--- src/rtl/dct_quant_seq.sv ---
// Sequencer for an 8x8 block of DCT coefficients. It feeds an external
// reciprocal multiplier and tags the results with index and last-of-block.
module dct_quant_seq #(
  parameter int MULT_LAT = 2
) (
  input  logic        clk,
  input  logic        rst_n,
  input  logic        blk_start,
  input  logic        qt_sel,
  input  logic        coef_valid,
  input  logic [11:0] coef_data,
  output logic        coef_ready,
  input  logic        qt_we,
  input  logic [6:0]  qt_addr,
  input  logic [7:0]  qt_data,
  output logic [11:0] n1,
  output logic [7:0]  n2,
  input  logic [8:0]  dctq,
  output logic        q_valid,
  output logic [8:0]  q_data,
  output logic [5:0]  q_idx,
  output logic        q_last,
  output logic        blk_done,
  output logic        busy
);

  typedef enum logic [1:0] {IDLE, RUN, DRAIN, DONE} state_t;

  state_t      state, state_next;
  logic        sel;
  logic [5:0]  idx;
  logic        accept;
  logic        tag_exit_last;

  logic [7:0]  qt_mem [0:127];

  // Stage 0 lines up with n1/n2; stage MULT_LAT lines up with a valid dctq.
  logic        tag_v    [0:MULT_LAT];
  logic [5:0]  tag_idx  [0:MULT_LAT];
  logic        tag_last [0:MULT_LAT];

  // Tables have no reset so their contents survive an abort.
  always_ff @(posedge clk) begin
    if (qt_we && state == IDLE) begin
      qt_mem[qt_addr] <= qt_data;
    end
  end

  assign busy          = (state != IDLE);
  assign tag_exit_last = tag_v[MULT_LAT] && tag_last[MULT_LAT];

  always_comb begin
    state_next = state;
    coef_ready = 1'b0;
    accept     = 1'b0;
    case (state)
      IDLE: begin
        if (blk_start) state_next = RUN;
      end
      RUN: begin
        coef_ready = 1'b1;
        accept     = coef_valid;
        if (coef_valid && idx == 6'd63) state_next = DRAIN;
      end
      DRAIN: begin
        if (tag_exit_last) state_next = DONE;
      end
      DONE: begin
        state_next = IDLE;
      end
      default: state_next = IDLE;
    endcase
  end

  always_ff @(posedge clk) begin
    if (!rst_n) begin
      state <= IDLE;
      sel   <= 1'b0;
      idx   <= 6'd0;
      n1    <= 12'd0;
      n2    <= 8'd0;
    end else begin
      state <= state_next;
      if (state == IDLE && blk_start) begin
        sel <= qt_sel;
        idx <= 6'd0;
      end
      if (accept) begin
        n1  <= coef_data;
        n2  <= qt_mem[{sel, idx}];
        idx <= idx + 6'd1;
      end
    end
  end

  always_ff @(posedge clk) begin
    if (!rst_n) begin
      for (int i = 0; i <= MULT_LAT; i++) begin
        tag_v[i]    <= 1'b0;
        tag_idx[i]  <= 6'd0;
        tag_last[i] <= 1'b0;
      end
    end else begin
      tag_v[0]    <= accept;
      tag_idx[0]  <= idx;
      tag_last[0] <= (idx == 6'd63);
      for (int i = 1; i <= MULT_LAT; i++) begin
        tag_v[i]    <= tag_v[i-1];
        tag_idx[i]  <= tag_idx[i-1];
        tag_last[i] <= tag_last[i-1];
      end
    end
  end

  always_ff @(posedge clk) begin
    if (!rst_n) begin
      q_valid  <= 1'b0;
      q_data   <= 9'd0;
      q_idx    <= 6'd0;
      q_last   <= 1'b0;
      blk_done <= 1'b0;
    end else begin
      q_valid  <= tag_v[MULT_LAT];
      q_last   <= tag_exit_last;
      blk_done <= (state == DONE);
      if (tag_v[MULT_LAT]) begin
        q_data <= dctq;
        q_idx  <= tag_idx[MULT_LAT];
      end
    end
  end

endmodule

--- config.mk ---
export PLATFORM = asap7
export DESIGN_NAME = dct_quant_seq
export DESIGN_NICKNAME = d
export VERILOG_FILES = /design/src/rtl/dct_quant_seq.sv
export SDC_FILE = /design/constraint.sdc
export NUM_CORES = 1
export LEC_CHECK = 0
export CAP_MARGIN = 20
export CORE_ASPECT_RATIO = 0.7
export CORE_MARGIN = 0.75
export CORE_UTILIZATION = 30
export CORNER = BC
export DETAILED_ROUTE_END_ITERATION = 6
export DONT_BUFFER_PORTS = 1
export PLACE_DENSITY = 0.53
export SETUP_SLACK_MARGIN = 50.0
export SLEW_MARGIN = 10
export SYNTH_ARGS = -nofsm -noshare
export SYNTH_HDL_FRONTEND = slang
export SYNTH_SLANG_ARGS = --single-unit
export TNS_END_PERCENT = 30
--- constraint.sdc ---
# times in ps, capacitances in fF
create_clock -name clk -period 674 [get_ports clk]
set_input_delay 134.8 -clock clk [delete_from_list [all_inputs] [get_ports clk]]
set_output_delay 134.8 -clock clk [all_outputs]
set_load 1 [all_outputs]
After elaboration in Yosys (flattened, before gate mapping). Memories as Yosys holds them, arrays and structs flattened. A register that Yosys moved wholly into a read port is not among the register bits. Cells that the tools add are included.

Bits in registers: 33. Memories kept: 4. Bits of input ports: 42. Output and inout port bits: 40. Bits in writable memories: 1048.

$add $sub $neg: 1. Equal/unequal tests: 7. Bitwise logic cells: 9. Reductions and logical operators: 10. Multiplexer cells: 21.

Memory list: qt_mem (words 128, width 8, read ports 1, clocked after Yosys merged registers in 1, write ports 1, line 35) `logic [7:0] qt_mem [0:127];`; tag_idx (words 3, width 6, read ports 3, clocked after Yosys merged registers in 1, write ports 3, line 39) `logic [5:0] tag_idx [0:MULT_LAT];`; tag_last (words 3, width 1, read ports 3, clocked after Yosys merged registers in 0, write ports 3, line 40) `logic tag_last [0:MULT_LAT];`; tag_v (words 3, width 1, read ports 3, clocked after Yosys merged registers in 0, write ports 3, line 38) `logic tag_v [0:MULT_LAT];`.

Operators with widths (count): two-way mux 6 bit (5); two-way mux 1 bit (12); bitwise OR 1 bit (9); case mux 2 bit (4 select lines) (1); adder 6 x 1 -> 6 bit (second input constant) (1); equality test 6 bit (second input constant) (1); two-way mux 2 bit (3); != test 2 bit (second input constant) (3); equality test 2 bit (second input constant) (2); logical AND 1 bit (4); nonzero test 2 bit (2); AND reduction 3 bit (1); equality test 2 x 1 -> 1 bit (second input constant) (1); logical NOT 1 bit (2); logical NOT 2 bit (1).

Longest topological paths before layout.
Depth after elaboration: 4. Gate-level depth with buffers: 11.

Least setup slack after synthesis. No wires, ideal clock.

Path kind: in2reg. Start point: input qt_addr[0]. End point: memory qt_mem[2][5]. Data arrival time: 310.1 ps. Slack: 348.9 ps. Data required time: 658.9 ps. Library setup time: 15.1 ps. Stages on the path: 9. Path through: INVx1 > AND4x1 > AND3x1 > BUFx2 > BUFx2 > NAND2x1 > BUFx2 > NAND2x1 > OA21x2.

RTL lines: start: declaration (line 14) `input logic [6:0] qt_addr,`; end: declaration (line 35).

Straight into the memory's write port.

Worst setup path in the final report.
Start point: input qt_data[3]. End point: memory qt_mem[35][3].

RTL lines: start: declaration (line 15) `input logic [7:0] qt_data,`.

Straight into the memory's write port.

==> flow_metrics.env <==
export IMPL_slowest_stage="AO21x1"
export IMPL_vias=48900
export IMPL_synth_simple_area_share_pct=24.8
export IMPL_synth_cell_types=31
export IMPL_synth_largest_area_cell="DFFHQNx1"
export IMPL_worstHoldPathType="register to register"
export IMPL_clock_path_buffers=3
export IMPL_syn_area_um2=722
export IMPL_grt_setup_unrepaired="false"
export IMPL_nets=5407
export IMPL_failed_checks="max-slew violations"
export IMPL_yosys_warnings=3
export IMPL_hpwl_um=11300
export IMPL_finalHoldViolCount=0
export IMPL_powerDensity_nw_per_um2=8070
export IMPL_die_h_um=42.6
export IMPL_synth_adder_area_share_pct=0
export IMPL_post_cts_setup_buffers=0
export IMPL_critPathArrivalTime_ps=549
export IMPL_cts_buffers=52
export IMPL_floorplan_initialDensity_pct=30.2
export IMPL_grt_overflow=0
export IMPL_synthXorXnorAreaFrac_pct=0
export IMPL_cp_slowest_stage_delay_ps=103
export IMPL_nFillCells=10600
export IMPL_clkTransAtPathRegs_ps=16
export IMPL_cp_top_family="compound AO/OA/AOI/OAI gates"
export IMPL_status="finished, violations left"
export IMPL_path_cells="BUFx24 -> AO21x1"
export IMPL_criticalPathCategory="input port to register"
export IMPL_synthTopCellsByArea="DFFHQNx1 44%, AO21x1 12%, NOR2x1 11%"
export IMPL_ys_ff_latch=1095
export IMPL_grt_pass1_vias=40200
export IMPL_core_um2=2390
export IMPL_boundaryPins=82
export IMPL_synth_cells=5772
export IMPL_period_minus_slack_ps=482
export IMPL_path_max_fanout=128
export IMPL_drt_first_pass_iters=4
export IMPL_synth_compound_area_share_pct=22.7
export IMPL_antenna_left=0
export IMPL_cp_start_kind="input port"
export IMPL_ctsHoldBuffers=0
export IMPL_portBuffers=0
export IMPL_die_w_um=60.2
export IMPL_critPathCaptureType="register"
export IMPL_min_period_over_period_pct=71.5
export IMPL_clock_sinks=1095
export IMPL_dieArea_um2=2560
export IMPL_num_rows=151
export IMPL_finClkSkew_ps=9.90
export IMPL_globalRouteTotalUtil_pct=8.50
export IMPL_synth_top_area_share_pct=44.2
export IMPL_htreeDepth=2
export IMPL_ir_drop_mv=3.83
export IMPL_routed_wl_um=18800
export IMPL_ys_seq_area_share_pct=44.2
export IMPL_drt_wirelength_per_cell_um=3.21
export IMPL_gp_congestion=0.565
export IMPL_setup_tns_ps=0
export IMPL_antenna_cells=0
export IMPL_cts_root_buffer="BUFx16f"
export IMPL_drc=0
export IMPL_slew_violations=222
export IMPL_cap_violations=0
export IMPL_crit_buf_inv=1
export IMPL_setup_viol=0
export IMPL_syn_nets=5814
export IMPL_tightest_slew_ps=923
export IMPL_required_ps=741
export IMPL_hold_slack_ps=29.2
export IMPL_grt_max_degree=129
export IMPL_power_w=0.00593
export IMPL_syn_avg_cell_area_um2=0.125
export IMPL_cts_tree="done"
export IMPL_fin_util_pct=30.7
export IMPL_initialDrtViolationCount=1108
export IMPL_synth_comb_area_leader="simple AND/OR/NAND/NOR gates"
export IMPL_cts_resized=0
export IMPL_fmax_mhz=2070
export IMPL_drive_gt1_share_pct=16.9
export IMPL_insertion_delay_ps=82
export IMPL_area_delta_synth_final_pct=1.69
export IMPL_via_per_inst=8.34
export IMPL_leakagePower_nw=486
export IMPL_grt_pass1_wl_um=26600
export IMPL_relSlewSlack_pct=-189
final timing paths:
kind	from	end	slack (ps)	cells past startpoint
max reg2reg	idx[0]	n2[2]	213	7
min	tag_idx[0][1]	tag_idx[1][1]	29	1
max	qt_data[3]	qt_mem[35][3]	192	2
min reg2reg	tag_idx[0][1]	tag_idx[1][1]	29	1
state kept, by name, summed over array words and instances (netlist names):
register and flops:
sel 1, state 2, tag_idx 18, n1 12
tag_last 3, q_last 1, q_idx 6, q_data 9
idx 6, tag_v 3, blk_done 1, qt_mem 1024
q_valid 1, n2 8
cells by family (layout without fill, tap and decap cells):
family                 count (synthesis)  in the layout
AOI/OAI and AO/OA                   1653           1653
buffers and inverters               1005            638
DFF                                 1095           1095
and+or+nand+nor                     2019           2019
final cells by class:
class / count / area [um^2] / share of cell area (%)
Timing Repair Buffer: 39 / 7.03 / 0.957
Tap cell: 455 / 13.3 / 1.81
Inverter: 505 / 22.3 / 3.03
Sequential cell: 1095 / 319 / 43.5
Clock inverter: 15 / 2.03 / 0.276
Clock buffer: 79 / 27.7 / 3.77
Multi-Input combinational cell: 3672 / 343 / 46.7
cell usage in the layout, fill, tap and decap left out, drive strengths merged, types with 15 or more instances in the layout:
cell / n
AND2: 131
AND3: 124
AO21: 1009
AO33: 33
BUF: 118
DFFHQN: 1095
INV: 517
NAND2: 699
NOR2: 909
OA21: 104
OA211: 467
OA33: 15
OR2: 25
OR3: 21
OR4: 41
OR5: 58
synthesized netlist by cell type, drive strengths merged:
cell type,n
AND2,131
AND3,124
AND4,11
AO21,1009
AO22,5
AO221,3
AO32,10
AO33,33
AOI21,3
AOI221,2
BUF,500
DFFHQN,1095
INV,505
NAND2,699
NOR2,909
OA21,104
OA211,467
OA22,1
OA33,15
OAI21,1
OR2,25
OR3,21
OR4,41
OR5,58
metal layers:
layer / global-route usage [%] / wire length [um] / part of all wire [%]
M2: 23.1 / 8770 / 47
M3: 15.1 / 7900 / 42
M4: 2.50 / 1780 / 9.5
M6: 0 / 4 / 0.021
M7: 0 / 0 / 0
M5: 1.05 / 352 / 1.9
report_power, final:
group | switching [W] | internal, W | total [W]
registers | 0.000190 | 0.00283 | 0.00302
clock network | 0.000902 | 0.00124 | 0.00214
logic | 0.000354 | 0.000411 | 0.000765
total | 0.00145 | 0.00448 | 0.00593
through the flow:
| stage | cells | instance area (um^2) | worst slack (ps) |
|---|---|---|---|
| 4_1_cts | 5851 | 731 | 259 |
| 2_1_floorplan | 5772 | 722 | 349 |
| 3_3_place_gp | 5756 | 701 | 239 |
| 6_report | 5860 | 735 | 192 |
| 5_1_grt | 5860 | 735 | 213 |
| 3_5_place_dp | 5757 | 701 | 255 |
Note: power is estimated with default switching activity, not from simulation.
